## src/rtl/as5600_speed_estimator.sv

```systemverilog
// Speed estimator for the AS5600 mechanical angle: samples the angle on a fixed tick,
// forms wrap-aware glitch-filtered deltas and reports their windowed sum as signed speed.
module as5600_speed_estimator #(
  parameter int SAMPLE_DIV    = 40000,
  parameter int WINDOW_LOG2   = 4,
  parameter int GLITCH_LIMIT  = 512,
  parameter int STALL_WINDOWS = 8
) (
  input  logic               I_clk,
  input  logic               I_rst_n,
  input  logic               I_en,
  input  logic [11:0]        I_angle_mec,
  output logic signed [15:0] O_speed,
  output logic               O_speed_valid,
  output logic               O_dir,
  output logic               O_stall,
  output logic [7:0]         O_glitch_cnt
);

  localparam int                   DIV_W     = (SAMPLE_DIV > 1) ? $clog2(SAMPLE_DIV) : 1;
  localparam logic [DIV_W-1:0]     DIV_LAST  = DIV_W'(SAMPLE_DIV - 1);
  localparam logic [4:0]           WIN_LAST  = 5'((1 << WINDOW_LOG2) - 1);
  localparam int                   STALL_W   = $clog2(STALL_WINDOWS + 1);
  localparam logic [STALL_W-1:0]   STALL_MAX = STALL_W'(STALL_WINDOWS);
  localparam logic signed [12:0]   LIM_POS   = 13'(GLITCH_LIMIT);
  localparam logic signed [12:0]   LIM_NEG   = 13'(-GLITCH_LIMIT);

  typedef enum logic [1:0] {
    IDLE  = 2'd0,
    PRIME = 2'd1,
    RUN   = 2'd2
  } state_t;

  state_t                    state_r;
  state_t                    state_nxt_s;
  logic [DIV_W-1:0]          div_r;
  logic                      tick_s;
  logic [11:0]               prev_angle_r;
  logic signed [11:0]        last_delta_r;
  logic [1:0]                rej_r;
  logic signed [15:0]        sum_r;
  logic [4:0]                smp_cnt_r;
  logic [STALL_W-1:0]        zero_cnt_r;
  logic signed [11:0]        raw_s;
  logic signed [12:0]        raw_ext_s;
  logic                      accept_s;
  logic signed [11:0]        delta_s;
  logic signed [15:0]        delta_ext_s;
  logic signed [15:0]        sum_nxt_s;
  logic [STALL_W-1:0]        zero_nxt_s;

  assign tick_s = I_en && (div_r == DIV_LAST);

  // Sample divider, parked at zero while disabled
  always_ff @(posedge I_clk or negedge I_rst_n) begin
    if (!I_rst_n) begin
      div_r <= '0;
    end else if (!I_en || (div_r == DIV_LAST)) begin
      div_r <= '0;
    end else begin
      div_r <= div_r + DIV_W'(1);
    end
  end

  // FSM state register
  always_ff @(posedge I_clk or negedge I_rst_n) begin
    if (!I_rst_n) begin
      state_r <= IDLE;
    end else begin
      state_r <= state_nxt_s;
    end
  end

  // Next state: disable forces IDLE from anywhere
  always_comb begin
    state_nxt_s = state_r;
    if (!I_en) begin
      state_nxt_s = IDLE;
    end else begin
      case (state_r)
        IDLE:    state_nxt_s = PRIME;
        PRIME:   if (tick_s) state_nxt_s = RUN; else state_nxt_s = PRIME;
        RUN:     state_nxt_s = RUN;
        default: state_nxt_s = IDLE;
      endcase
    end
  end

  // Delta selection: the modulo-4096 difference read as signed handles the 4095/0 wrap
  always_comb begin
    raw_s     = signed'(I_angle_mec - prev_angle_r);
    raw_ext_s = {raw_s[11], raw_s};
    accept_s  = ((raw_ext_s <= LIM_POS) && (raw_ext_s >= LIM_NEG)) || (rej_r >= 2'd2);
    if (accept_s) begin
      delta_s = raw_s;
    end else begin
      delta_s = last_delta_r;
    end
    delta_ext_s = {{4{delta_s[11]}}, delta_s};
    sum_nxt_s   = sum_r + delta_ext_s;
    if (sum_nxt_s != 16'sd0) begin
      zero_nxt_s = '0;
    end else if (zero_cnt_r == STALL_MAX) begin
      zero_nxt_s = STALL_MAX;
    end else begin
      zero_nxt_s = zero_cnt_r + STALL_W'(1);
    end
  end

  // Filter, window accumulator and registered outputs
  always_ff @(posedge I_clk or negedge I_rst_n) begin
    if (!I_rst_n) begin
      prev_angle_r  <= 12'd0;
      last_delta_r  <= 12'sd0;
      rej_r         <= 2'd0;
      sum_r         <= 16'sd0;
      smp_cnt_r     <= 5'd0;
      zero_cnt_r    <= '0;
      O_speed       <= 16'sd0;
      O_speed_valid <= 1'b0;
      O_dir         <= 1'b0;
      O_stall       <= 1'b0;
      O_glitch_cnt  <= 8'd0;
    end else begin
      O_speed_valid <= 1'b0;
      case (state_r)
        IDLE: begin
          last_delta_r <= 12'sd0;
          rej_r        <= 2'd0;
          sum_r        <= 16'sd0;
          smp_cnt_r    <= 5'd0;
          zero_cnt_r   <= '0;
          O_stall      <= 1'b0;
        end
        PRIME: begin
          if (tick_s) begin
            prev_angle_r <= I_angle_mec;
            last_delta_r <= 12'sd0;
            rej_r        <= 2'd0;
          end
        end
        RUN: begin
          if (tick_s) begin
            prev_angle_r <= I_angle_mec;
            if (accept_s) begin
              last_delta_r <= raw_s;
              rej_r        <= 2'd0;
            end else begin
              rej_r <= rej_r + 2'd1;
              if (O_glitch_cnt != 8'hFF) begin
                O_glitch_cnt <= O_glitch_cnt + 8'd1;
              end
            end
            if (smp_cnt_r == WIN_LAST) begin
              O_speed       <= sum_nxt_s;
              O_speed_valid <= 1'b1;
              O_dir         <= sum_nxt_s[15];
              zero_cnt_r    <= zero_nxt_s;
              O_stall       <= (zero_nxt_s == STALL_MAX);
              sum_r         <= 16'sd0;
              smp_cnt_r     <= 5'd0;
            end else begin
              sum_r     <= sum_nxt_s;
              smp_cnt_r <= smp_cnt_r + 5'd1;
            end
          end
        end
        default: begin
          sum_r     <= 16'sd0;
          smp_cnt_r <= 5'd0;
        end
      endcase
    end
  end

endmodule

```

## config.mk

```make
export PLATFORM = asap7
export DESIGN_NAME = as5600_speed_estimator
export DESIGN_NICKNAME = d
export VERILOG_FILES = /design/src/rtl/as5600_speed_estimator.sv
export SDC_FILE = /design/constraint.sdc
export NUM_CORES = 1
export LEC_CHECK = 0
export BUFFER_PORTS_ARGS = -buffer_cell BUFx2_ASAP7_75t_R
export CAP_MARGIN = 10
export CORE_AREA = 1 1 17.2 17.4
export CORNER = TC
export CTS_BUF_LIST = BUFx8_ASAP7_75t_R
export DETAILED_ROUTE_END_ITERATION = 16
export DIE_AREA = 0 0 18.2 18.4
export PLACE_DENSITY = 0.55
export SLEW_MARGIN = 20
export SYNTH_ARGS = -nofsm -noshare
export SYNTH_HDL_FRONTEND = slang
export SYNTH_SLANG_ARGS = --single-unit
export TNS_END_PERCENT = 5
```

## constraint.sdc

```tcl
# times in ps, capacitances in fF
create_clock -name I_clk -period 1100 [get_ports I_clk]
set_input_delay 0 -clock I_clk [delete_from_list [all_inputs] [get_ports I_clk]]
set_output_delay 0 -clock I_clk [all_outputs]
set_load 0.5 [all_outputs]
```

======== Word level (Yosys, flattened, before mapping) ========
Index checks and enable logic that the tools add are counted.
cells by class
  muxes and demuxes ....................... 29
  equality and inequality tests ........... 10
  shift-type cells ........................ 0
  multiply operators ...................... 0
  magnitude comparators ................... 3
  bitwise operators ....................... 2
  reduce and logical (&&, ||, !) cells .... 16
  divide/modulo/power cells ............... 0
  $add $sub $neg .......................... 7
operators by type and width
  cell                     count
  $mux W16                 3
  $mux W12                 3
  $pmux W12 S3             1
  $pmux W16 S2             1
  $add A16 B1 Y16 const B  1
  $add A16 B12 Y16         1
  $eq A16 B16 Y1 const B   1
  $mux W4                  4
  $reduce_bool A16 Y1      1
  $ge A12 B10 Y1 const B   1
  $le A12 B11 Y1 const B   1
  $pmux W2 S3              2
  $sub A12 B12 Y12         1
  $mux W2                  5
  $mux W5                  2
  $pmux W5 S2              1
  $reduce_and A3 Y1        3
  $add A8 B1 Y8 const B    1
  $eq A4 B4 Y1 const B     2
  $ne A8 B8 Y1 const B     1
  $pmux W4 S2              1
  $ne A2 B2 Y1 const B     3
  $add A5 B1 Y5 const B    1
  $eq A5 B4 Y1 const B     1
  17 further kinds         25
word-level totals
  bits in latches ......................... 0
  bits of input ports ..................... 15
  word-level logic and storage cells ...... 80
  bits in writable memories ............... 0
  output and inout port bits .............. 27
  register bits after elaboration ......... 96
  memories ................................ 0
  memory bits (read-only) ................. 0

======== Logic depth before layout (Yosys ltp) ========
Gate-level depths: netlist of the first run.
  word-level depth ........................ 12
  depth in mapped cells ................... 19
  gate-level depth less buffers ........... 17

======== Worst setup path after synthesis of the first run ========
No wires, ideal clock.
  kind .................................... register to register
  from .................................... register prev_angle_r[1]
  to ...................................... register zero_cnt_r[1]
  period minus slack after synthesis ...... 721.7 ps
  data arrival time ....................... 693.9 ps
  stages on the path, launching flop included .. 19
  slack ................................... 378.3 ps
  cell sequence ........................... DFFASRHQNx1 -> INVx1 -> FAx1 -> MAJx2 -> OA211x2 -> OR5x1 -> OR4x1 -> OR5x1 -> AOI211x1 -> BUFx6f -> OR4x1 -> AND4x2 -> AND4x1 -> AND3x1 -> AO221x1 -> XNOR2x1 -> OR5x1 -> OR5x1 -> AOI22x1
on the way
  cells in the longest elaborated chain, start to end .. 11
  elaborated cells between the ends (all ways) .. 12
RTL lines
  element                                           line  text
  from (decl)                                       38    logic [11:0] prev_angle_r;
  from (signal assigned)                            137   prev_angle_r <= I_angle_mec;
  from (signal assigned)                            144   prev_angle_r <= I_angle_mec;
  $sub A12 B12 Y12 (*)                              91    raw_s = signed'(I_angle_mec - prev_angle_r);
  $le A12 B11 Y1 or $ge A12 B10 Y1 (tied branches)  93    accept_s = ((raw_ext_s <= LIM_POS) && (raw_ext_s >= LIM_NEG)) || (rej_r >= 2'd2);
  $logic_and A1 B1 Y1                               93
  $logic_or A1 B1 Y1                                93
  $mux W12 (*)                                      --
  $add A16 B12 Y16 (*)                              100   sum_nxt_s = sum_r + delta_ext_s;
  $reduce_bool A16 Y1 (*)                           101   if (sum_nxt_s != 16'sd0) begin
  $mux W4 (*)                                       101
  $mux W4 (*)                                       154   if (smp_cnt_r == WIN_LAST) begin
  $mux W4 (*)                                       143   if (tick_s) begin
  $pmux W4 S2 (*)                                   126   case (state_r)
  to (signal assigned)                              158   zero_cnt_r <= zero_nxt_s;
  to (decl)                                         43    logic [STALL_W-1:0] zero_cnt_r;
Every way passes the cells marked *; elsewhere a longest branch is shown, timed or not. The select of a mux whose other input is x is not followed.
A chain may end at the register's enable or synchronous reset.

======== Worst setup path after layout of the first run ========
Same ends and word-level chain as after synthesis.

==> results of run 1 <==
[layer usage]
metal / GRT usage / vias up / part of all wire
M1: - / 2870 / -
M2: 0.202 / 4309 / 0.43
M3: 0.159 / 314 / 0.49
M4: 0.0153 / 31 / 0.059
M5: 0.0140 / 0 / 0.014
M6: 0 / 0 / 0
M7: 0 / - / 0
[placed cells by master, fill, tap and decap left out, drive strengths merged, types with 2 or more instances in the layout]
cell / n
OA22: 2
XOR2: 23
OR2: 28
AO211: 6
NAND2: 63
XNOR2: 29
DFFASRHQN: 95
AO21: 59
AO31: 2
MAJ: 15
OR5: 6
INV: 80
OAI22: 16
OA211: 14
AO22: 7
AOI21: 16
OR4: 20
AO32: 14
TIEHI: 95
NOR2: 11
CKINVDC: 2
NOR3: 4
NAND3: 5
AND3: 36
OAI21: 15
OA21: 40
BUF: 82
AOI211: 10
AO221: 6
AOI22: 4
AND5: 2
AND2: 38
OR3: 35
AND4: 20
[power by group through the flow]
stage / clock [uW] / combinational [uW] / sequential (uW)
2_1_floorplan: 0 / 25.5 / 63.0
5_1_grt: 78.8 / 34.8 / 61.1
3_3_place_gp: 0 / 31.3 / 63.0
6_report: 74.1 / 33.0 / 61.2
3_5_place_dp: 0 / 31.3 / 63.0
4_1_cts: 75.3 / 33.0 / 61.2
[logic make-up (layout without fill, tap and decap cells)]
kind of cell             count (synthesis)  after routing  share of synthesized area
AND/OR/NAND/NOR                        268            268                      0.245
AO/OA/AOI/OAI                          214            214                      0.246
buffers and inverters                  107            164                     0.0569
flip-flops                              95             95                      0.350
XOR/XNOR                                52             52                     0.0811
adder cells (fa/ha/maj)                 16             16                     0.0211
other                                    1             95                   0.000425
[layout make-up]
type,count,share of cell area
Multi-Input combinational cell,550,0.526
Sequential cell,95,0.310
Timing Repair Buffer,72,0.0461
Tie cell,95,0.0358
Tap cell,120,0.0301
Inverter,77,0.0290
Clock buffer,10,0.0151
Clock inverter,5,0.00791
[repair_timing]
item | in CTS | in global routing
gates resized for setup | 0 | 0
hold endpoints to repair | 59 | 0
hold buffers | 29 | 0
[metrics by stage]
| step | area [um2] | hold WS [ps] | util |
|---|---|---|---|
| global route | 116 | 2.66 | 0.444 |
| CTS | 116 | 1.89 | 0.443 |
| global placement | 111 | 22.3 | 0.425 |
| finish | 116 | -0.951 | 0.444 |
| floorplan | 107 | -21.2 | - |
| detailed placement | 111 | 21.3 | 0.425 |
[worst max-delay path by stage]
stage,startpoint,endpoint,slack (ps)
2_1_floorplan,prev_angle_r[1],zero_cnt_r[1],378
3_3_place_gp,prev_angle_r[1],zero_cnt_r[1],303
3_5_place_dp,prev_angle_r[1],zero_cnt_r[1],296
4_1_cts,prev_angle_r[1],zero_cnt_r[1],296
5_1_grt,prev_angle_r[1],zero_cnt_r[1],283
6_report,prev_angle_r[1],zero_cnt_r[1],308
[flip-flops by register name, indices dropped and copies added, names as in the netlist]
name and count:
smp_cnt_r 5, O_speed_valid 1, last_delta_r 12, O_glitch_cnt 8, rej_r 2, O_stall 1
state_r 2, prev_angle_r 12, O_speed 16, div_r 16, sum_r 16, zero_cnt_r 4
[worst max-delay path, cell delays in order, from the launching register on]
cell         delay (ps)
DFFASRHQNx1          76
INVx1                25
FAx1                 36
MAJx2                36
OA211x2              36
OR5x1                48
OR4x1                39
OR5x1                49
AOI211x1             76
OR4x1                41
AND4x1               44
OA211x2              39
OR2x2                28
XNOR2x2              44
OR3x1                31
OR5x1                48
OR5x1                54
AOI22x1              16
==> run metrics, run 1 <==
I/O pin total=42; Cells after Synth=753; Max Slew Vio Count=0; critical path arrival=829 ps; CTS buffer count=9; combinational power share=0.196; row cnt=60; pin count of the biggest net entering global routing=56; VDD IR max=0.000645 V; RSZ-0062 raised after global routing=no; FMAX=1260 MHz; Cell Count, Final, Fillers Out=1024; Syn Area/Cell=0.137 um2; hold crit path type=in2async; via density per instance=7.35; multi-input logic area=61.0 um2; Reg2Reg Setup Slack=308 ps; Routed Antenna Nets=0; final worst path period need=792 ps; RR Endpoint=zero_cnt_r[1]; routed wl M3=1080 um; Post-route DRC=0; PortBufs=41; sequential-to-total area share from yosys stat=0.350; Yosys reg bits=95; Fin. Hold Viols=2; clk_skew=4.55 ps; worst r2r path cells=17; initial core utilization=0.394; most common cell in the netlist=DFFASRHQNx1; status=complete, but fails checks; die area=335 um2; Worst-path clk slew=21 ps; RR Startpoint=prev_angle_r[1]; Slew @ Worst Pin=238 ps; Startpoint Class=register; Overall Power=168 uW; Max Cap Viol=0; CTS H-tree depth=3; Sw Ratio=0.361; postcts setup bufs=0; post-synth top area share=0.350; clock network latency to the later pin of the worst-skew pair=57 ps; DRT M2 WL=945 um; dpl cells=979; Primary FF master, synth=DFFASRHQNx1; post-route setup slack=308 ps; Synth warnings=1; gr ovfl total=0; DRT iter0 DRCs=200; sequential power share=0.363; Core Box Area=262 um2; proportion of layout cells with a drive suffix above 1=0.323; Setup TNS Final=0 ps; FF+latch area=36.0 um2; fillcell total=1421; post-DR wirelength/cell=2.14 um; CTS tree=built; power per cell area=1450 nW/um2; clk buf depth=2; ys async rst share=1.00; Post-DP HPWL=1640 um; Synth area leader=DFFASRHQNx1; Netlist Area Pre-Place=103 um2; root buf cell=BUFx8; Unique masters post-synth=46; vias in the first global route=6606; failing checks=hold timing; vias=7524; Psw=60.7 uW; ANT cells=0; global placer's final weighted congestion=0.588; CP Max Fanout=14; DIE HEIGHT=18.4 um; hold_ws=-0.951 ps; dpl ws=296 ps; worst path required time=1138 ps; M4 WL=130 um; 1st-pass router iterations=4; first-pass GRT wire length=3450 um; top cells by count, synth=95 x DFFASRHQNx1, 77 x INVx1, 62 x NAND2x1; layout net count=916; CTS sink cnt=95; crit end category=register; power share of the clock group=0.440; Tot GR Track Use=0.0797; die width=18.2 um; Area Overhead vs Synth=12.8%; P_int=107 uW; cell leakage power=0.0922 uW; period utilisation layout=0.720; total length of routed wires=2190 um; Setup CP Type=reg2reg; # setup viols final=0; synth top area cells=DFFASRHQNx1 35%, NAND2x1 5.3%, AO21x1 4.9%, XNOR2x2 4.4%, OA21x2 4.0%; Max-slew headroom=0.257
No activity file was read; power rests on OpenSTA's default activity.
==> inputs of run 2 (changes only) <==
Clock period 1100 ps to 760 ps, I/O delays scaled along.
==> run 2 against run 1 <==
Clock skew is 0.60 ps higher. Cell area is 0.93% higher. Largest power group unchanged. Die area stayed put. Fmax is 7.3% higher. Clock power is 42% higher. Critical path depth is 1 higher. Sequential power is 45% higher. Flip-flop and latch count stayed put. Worst setup slack worse by 290 ps. Combinational power is 48% higher. Power is 44% higher. Wire length is 1.2% lower. The run still ends with hold timing unresolved.
==> run metrics, run 2 (same netlist as run 1, synthesis figures left out) <==
P_int=153 uW (+43%); Regs by FF count=O_speed: 16 flops, div_r: 16 flops, sum_r: 16 flops; vias in the first global route=6648 (+0.64%); # setup viols final=0 (unchanged); clk_skew=5.15 ps (+0.598 ps); 1st-pass router iterations=4 (unchanged); routed wl M3=1070 um (-1.1%); sequential power share=0.365 (+0.002); Area Overhead vs Synth=13.8%; DRT iter0 DRCs=177 (-12%); layout net count=928 (+1.3%); final worst path period need=738 ps (-53.6 ps); crit-path leading delay family=simple AND/OR/NAND/NOR gates; slowest CP cell=DFFASRHQNx1; die area=335 um2 (unchanged); CP Max Fanout=8 (-6); RSZ-0062 raised after global routing=no; hold crit path type=in2async; Core Box Area=262 um2 (unchanged); Slew @ Worst Pin=231 ps (-6.43 ps); Max Cap Viol=0 (unchanged); PortBufs=41 (unchanged); row cnt=60 (unchanged); Startpoint Class=register; Max-slew headroom=0.277 (+0.0201); Post-route DRC=0 (unchanged); FMAX=1350 MHz (+7.3%); post-DR wirelength/cell=2.08 um (-2.4%); Psw=89.1 uW (+47%); Tot GR Track Use=0.0779 (-0.00174); CTS H-tree depth=3 (unchanged); worst path required time=797 ps (-341 ps); vias=7474 (-0.66%); Setup TNS Final=0 ps (unchanged); critical path arrival=775 ps (-54 ps); clock network latency to the later pin of the worst-skew pair=59 ps (+2 ps); failing checks=hold timing; total length of routed wires=2160 um (-1.2%); clk buf depth=2 (unchanged); post-route setup slack=21.8 ps (-286 ps); Routed Antenna Nets=0 (unchanged); status=complete, but fails checks; VDD IR max=0.000811 V (+26%); period utilisation layout=0.971 (+0.252); Sw Ratio=0.367 (+0.00642); ANT cells=0 (unchanged); CP Buf/Inv Count=1 (unchanged); power share of the clock group=0.434 (-0.006); most used cell, CP=OR5x1; initial core utilization=0.394 (unchanged); Setup CP Type=reg2reg; CTS buffer count=9 (unchanged); Post-DP HPWL=1660 um (+1.6%); dpl ws=8.44 ps (-287 ps); crit end category=register; cell leakage power=0.0942 uW (+2.1%); Fin. Hold Viols=14 (+12); global placer's final weighted congestion=0.574 (-2.3%); CTS sink cnt=95 (unchanged); M4 WL=127 um (-2.3%); critical-path cell list=NOR2x1 > FAx1 > MAJx2 > OA211x2 > OR5x1 > OR4x1 > OR5x1 > AO211x2 > BUFx3 > AO211x2 > AND4x1 > OA211x2 > OR2x2 > AO221x1 > XNOR2x1 > OR5x1 > OR5x1 > AOI22x1; pin count of the biggest net entering global routing=56 (unchanged); first-pass GRT wire length=3390 um (-1.7%); DIE HEIGHT=18.4 um (unchanged); CTS tree=built; DRT M2 WL=927 um (-1.9%); via density per instance=7.21 (-1.9%); proportion of layout cells with a drive suffix above 1=0.332 (+0.00851); root buf cell=BUFx8; hold_ws=-4.47 ps (-3.52 ps); Worst-path clk slew=22 ps (about the same); Max Slew Vio Count=0 (unchanged); I/O pin total=42 (unchanged); most frequent cells in the layout=95 x DFFASRHQNx1, 95 x TIEHIx1, 78 x INVx1, 69 x BUFx2, 62 x NAND2x1; Worst path max stage delay=65 ps (-11 ps); die width=18.2 um (unchanged); combinational power share=0.201 (+0.005); power per cell area=2070 nW/um2 (+43%); gr ovfl total=0 (unchanged)
[run 2: cell types whose count changed in the layout (fill, tap and decap cells not counted), sizes merged]
cell / before / now
BUF: 82 / 93
INV: 80 / 82
[run 2: final cells by class]
type	instances	area (um2)
tap	120	3.50
fill	1422	144
clock buffer	9	1.57
tie	95	4.16
sequential	95	36.0
inverter	77	3.37
clock inverter	7	1.12
timing repair buffer	84	6.40
multi-input combinational	550	61.0
[run 2: repair_timing]
action	4_1_cts	5_1_grt
gates resized for setup	0	0
hold buffers	29	0
endpoints found under the hold margin	59	0
setup buffers	0	2
setup endpoints to repair	0	3
[run 2: path summary, 6_finish.rpt]
path / from / end / slack [ps] / cells after the start
min in group I_clk: I_en / state_r[0] / 3 / 3
min: I_rst_n / O_glitch_cnt[0] / -4 / 3
max in group asynchronous: I_rst_n / O_speed[3] / 709 / 3
max: prev_angle_r[0] / zero_cnt_r[1] / 22 / 18
max reg2reg: prev_angle_r[0] / zero_cnt_r[1] / 22 / 18
min reg2reg: O_glitch_cnt[0] / O_glitch_cnt[0] / 57 / 1
[run 2: routing by layer]
metal	up-vias	share of wire	track usage
M1	2895	-	-
M2	4254	0.43	0.195
M3	287	0.50	0.156
M4	38	0.059	0.0124
M5	0	0.016	0.0169
M6	0	0	0
M7	-	0	0
[run 2: per-stage QoR]
step                hold WS [ps]  std cells   util  area, um2  total power [uW]
floorplan                  -21.2        847      -        107               128
global placement            23.0        990  0.429        112               137
detailed placement          23.1        990  0.429        112               137
CTS                         1.30       1035  0.447        117               245
global route                1.47       1037  0.448        117               252
finish                     -4.47       1037  0.448        117               243
[run 2: worst min-delay path, stage by stage]
cell,delay (ps)
BUFx2,13
BUFx3,16
BUFx3,64
[run 2: power by group through the flow]
stage / registers [uW] / clock network (uW) / logic (uW)
floorplan: 91.2 / 0 / 36.9
global placement: 91.2 / 0 / 46.1
detailed placement: 91.3 / 0 / 46.0
finish: 88.5 / 105 / 48.8
global route: 88.5 / 112 / 51.4
CTS: 88.6 / 108 / 48.5
==> inputs of run 3 (changes only) <==
Settings changed: BUFFER_PORTS_ARGS -buffer_cell BUFx2_ASAP7_75t_R to -buffer_cell BUFx4_ASAP7_75t_R, GPL_TIMING_DRIVEN set to 0, SETUP_SLACK_MARGIN set to 20.0.
==> run 3 against run 2 <==
Fmax increased by 1.4%. Via count increased by 0.51%. Cell area grew 4.2%. Die area stayed put. Flip-flop and latch count unchanged. Critical path depth did not move. The flow now finishes without violations. Combinational power grew 10%. Clock-buffer cell count is the same. Sequential power about the same.
==> run metrics, run 3 (same netlist as run 1, synthesis figures left out) <==
final core utilization=0.467 (+0.0186); pin count of the biggest net entering global routing=96 (+71%); Tot GR Track Use=0.0807 (+0.00272); worst path required time=798 ps (about the same); global placer's final weighted congestion=0.568 (-1.1%); Fin. Hold Viols=0 (-14); fillcell total=1411 (-0.77%); DRT M2 WL=955 um (+3.0%); multi-input logic area=61.1 um2 (about the same); I/O pin total=42 (unchanged); gr ovfl total=0 (unchanged); Post-route DRC=0 (unchanged); layout net count=964 (+3.9%); clk buf depth=2 (unchanged); post-DR wirelength/cell=2.05 um (-1.6%); Max Slew Vio Count=0 (unchanged); CP Max Fanout=5 (-3); Setup CP Type=reg2reg; Setup TNS Final=0 ps (unchanged); hold_ws=6.29 ps (+10.8 ps); power per cell area=2040 nW/um2 (-1.5%); M4 WL=116 um (-8.7%); DIE HEIGHT=18.4 um (unchanged); Worst-path clk slew=21 ps (about the same); proportion of layout cells with a drive suffix above 1=0.360 (+0.0284); vias in the first global route=6813 (+2.5%); CTS H-tree depth=3 (unchanged); Startpoint Class=register; Regs by FF count=O_speed: 16 flops, div_r: 16 flops, sum_r: 16 flops; clock network latency to the later pin of the worst-skew pair=58 ps (about the same); die area=335 um2 (unchanged); dpl cells=1007 (+1.7%); Cell Count, Final, Fillers Out=1073 (+3.5%); CTS sink cnt=95 (unchanged); most frequent cells in the layout=95 x DFFASRHQNx1, 95 x TIEHIx1, 78 x INVx1, 62 x NAND2x1, 58 x AO21x1; routed wl M3=1090 um (+1.5%); die width=18.2 um (unchanged); final worst path period need=728 ps (-9.92 ps); total length of routed wires=2200 um (+1.8%); VDD IR max=0.000792 V (-2.4%); Core Box Area=262 um2 (unchanged); initial core utilization=0.394 (unchanged); # setup viols final=0 (unchanged); FF+latch area=36.0 um2 (unchanged); FMAX=1370 MHz (+1.4%); Routed Antenna Nets=0 (unchanged); CTS buffer count=9 (unchanged); row cnt=60 (unchanged); hold crit path type=in2reg; first-pass GRT wire length=3490 um (+2.9%); clk_skew=5.10 ps (-0.0536 ps); CTS tree=built; vias=7512 (+0.51%); root buf cell=BUFx8; cell leakage power=0.104 uW (+10%); Post-DP HPWL=1650 um (-0.94%); RSZ-0062 raised after global routing=yes; DRT iter0 DRCs=221 (+25%); PortBufs=40 (-2.4%); ANT cells=0 (unchanged); Area Overhead vs Synth=18.5%; via density per instance=7.00 (-2.9%); Max Cap Viol=0 (unchanged); critical path arrival=766 ps (-9 ps); 1st-pass router iterations=4 (unchanged); Max-slew headroom=0.638 (+0.361); status=finished clean; period utilisation layout=0.958 (-0.0131); crit end category=register; Slew @ Worst Pin=116 ps (-115 ps)
==> run 3: worst paths after layout <==
path / from / to / slack [ps] / depth (start not counted)
worst max-delay path: prev_angle_r[0] / zero_cnt_r[1] / 32 / 18
worst min-delay path: I_angle_mec[11] / prev_angle_r[11] / 6 / 4
worst max register to register: prev_angle_r[0] / zero_cnt_r[1] / 32 / 18
worst min register to register: O_glitch_cnt[0] / O_glitch_cnt[0] / 58 / 1
max in group asynchronous: I_rst_n / last_delta_r[0] / 710 / 5
min in group asynchronous: I_rst_n / O_glitch_cnt[0] / 13 / 5
==> run 3: routing by layer <==
metal / GRT usage / vias up
M7: 0 / -
M6: 0 / 0
M5: 0.0197 / 2
M4: 0.0123 / 36
M3: 0.159 / 267
M2: 0.204 / 4239
M1: - / 2968
==> run 3: what timing repair did <==
item                                    CTS  global route
gates cloned                              0             1
hold buffers                             27             3
hold endpoints to repair                 67            15
setup buffers                             7            10
pin swaps                                 4            18
gates resized for setup                   3             3
endpoints found under the setup margin    4             4
==> run 3: where the power goes <==
| part | total [uW] | internal [uW] | switching [uW] | leakage (uW) |
|---|---|---|---|---|
| Clock | 107 | 46.0 | 60.7 | 0.00298 |
| Combinational | 53.7 | 23.7 | 29.9 | 0.0863 |
| Sequential | 88.4 | 87.8 | 0.573 | 0.0144 |
| Total | 249 | 158 | 91.2 | 0.104 |
==> run 3: final cells by class <==
class                           count  share of cell area
Buffer                             30              0.0207
Multi-Input combinational cell    550               0.501
Timing Repair Buffer               90              0.0714
Clock inverter                      7             0.00908
Tap cell                          120              0.0287
Sequential cell                    95               0.295
Inverter                           77              0.0276
Clock buffer                        9              0.0129
Tie cell                           95              0.0340
==> run 3: critical path, cell delays in order, from the launching register on <==
cell and delay (ps):
DFFASRHQNx1 65, NOR2x1 20, FAx1 28, MAJx2 35, OA211x2 32, OR5x1 40, OR4x1 39, OR5x1 57
AOI211x1 42, BUFx3 31, OR4x1 16, AND4x2 40, OA211x2 35, OR2x2 29, XNOR2x2 44, OR3x1 29
OR5x1 55, OR5x1 49, AOI22x1 17
==> run 3: metrics by stage <==
stage	power, uW	instance area (um2)	setup slack (ps)
after detailed placement	139	115	-15.9
after global routing	258	122	5.33
final	249	122	31.7
after CTS	248	120	20.1
after floorplan	128	107	38.3
after global placement	139	115	-17.9
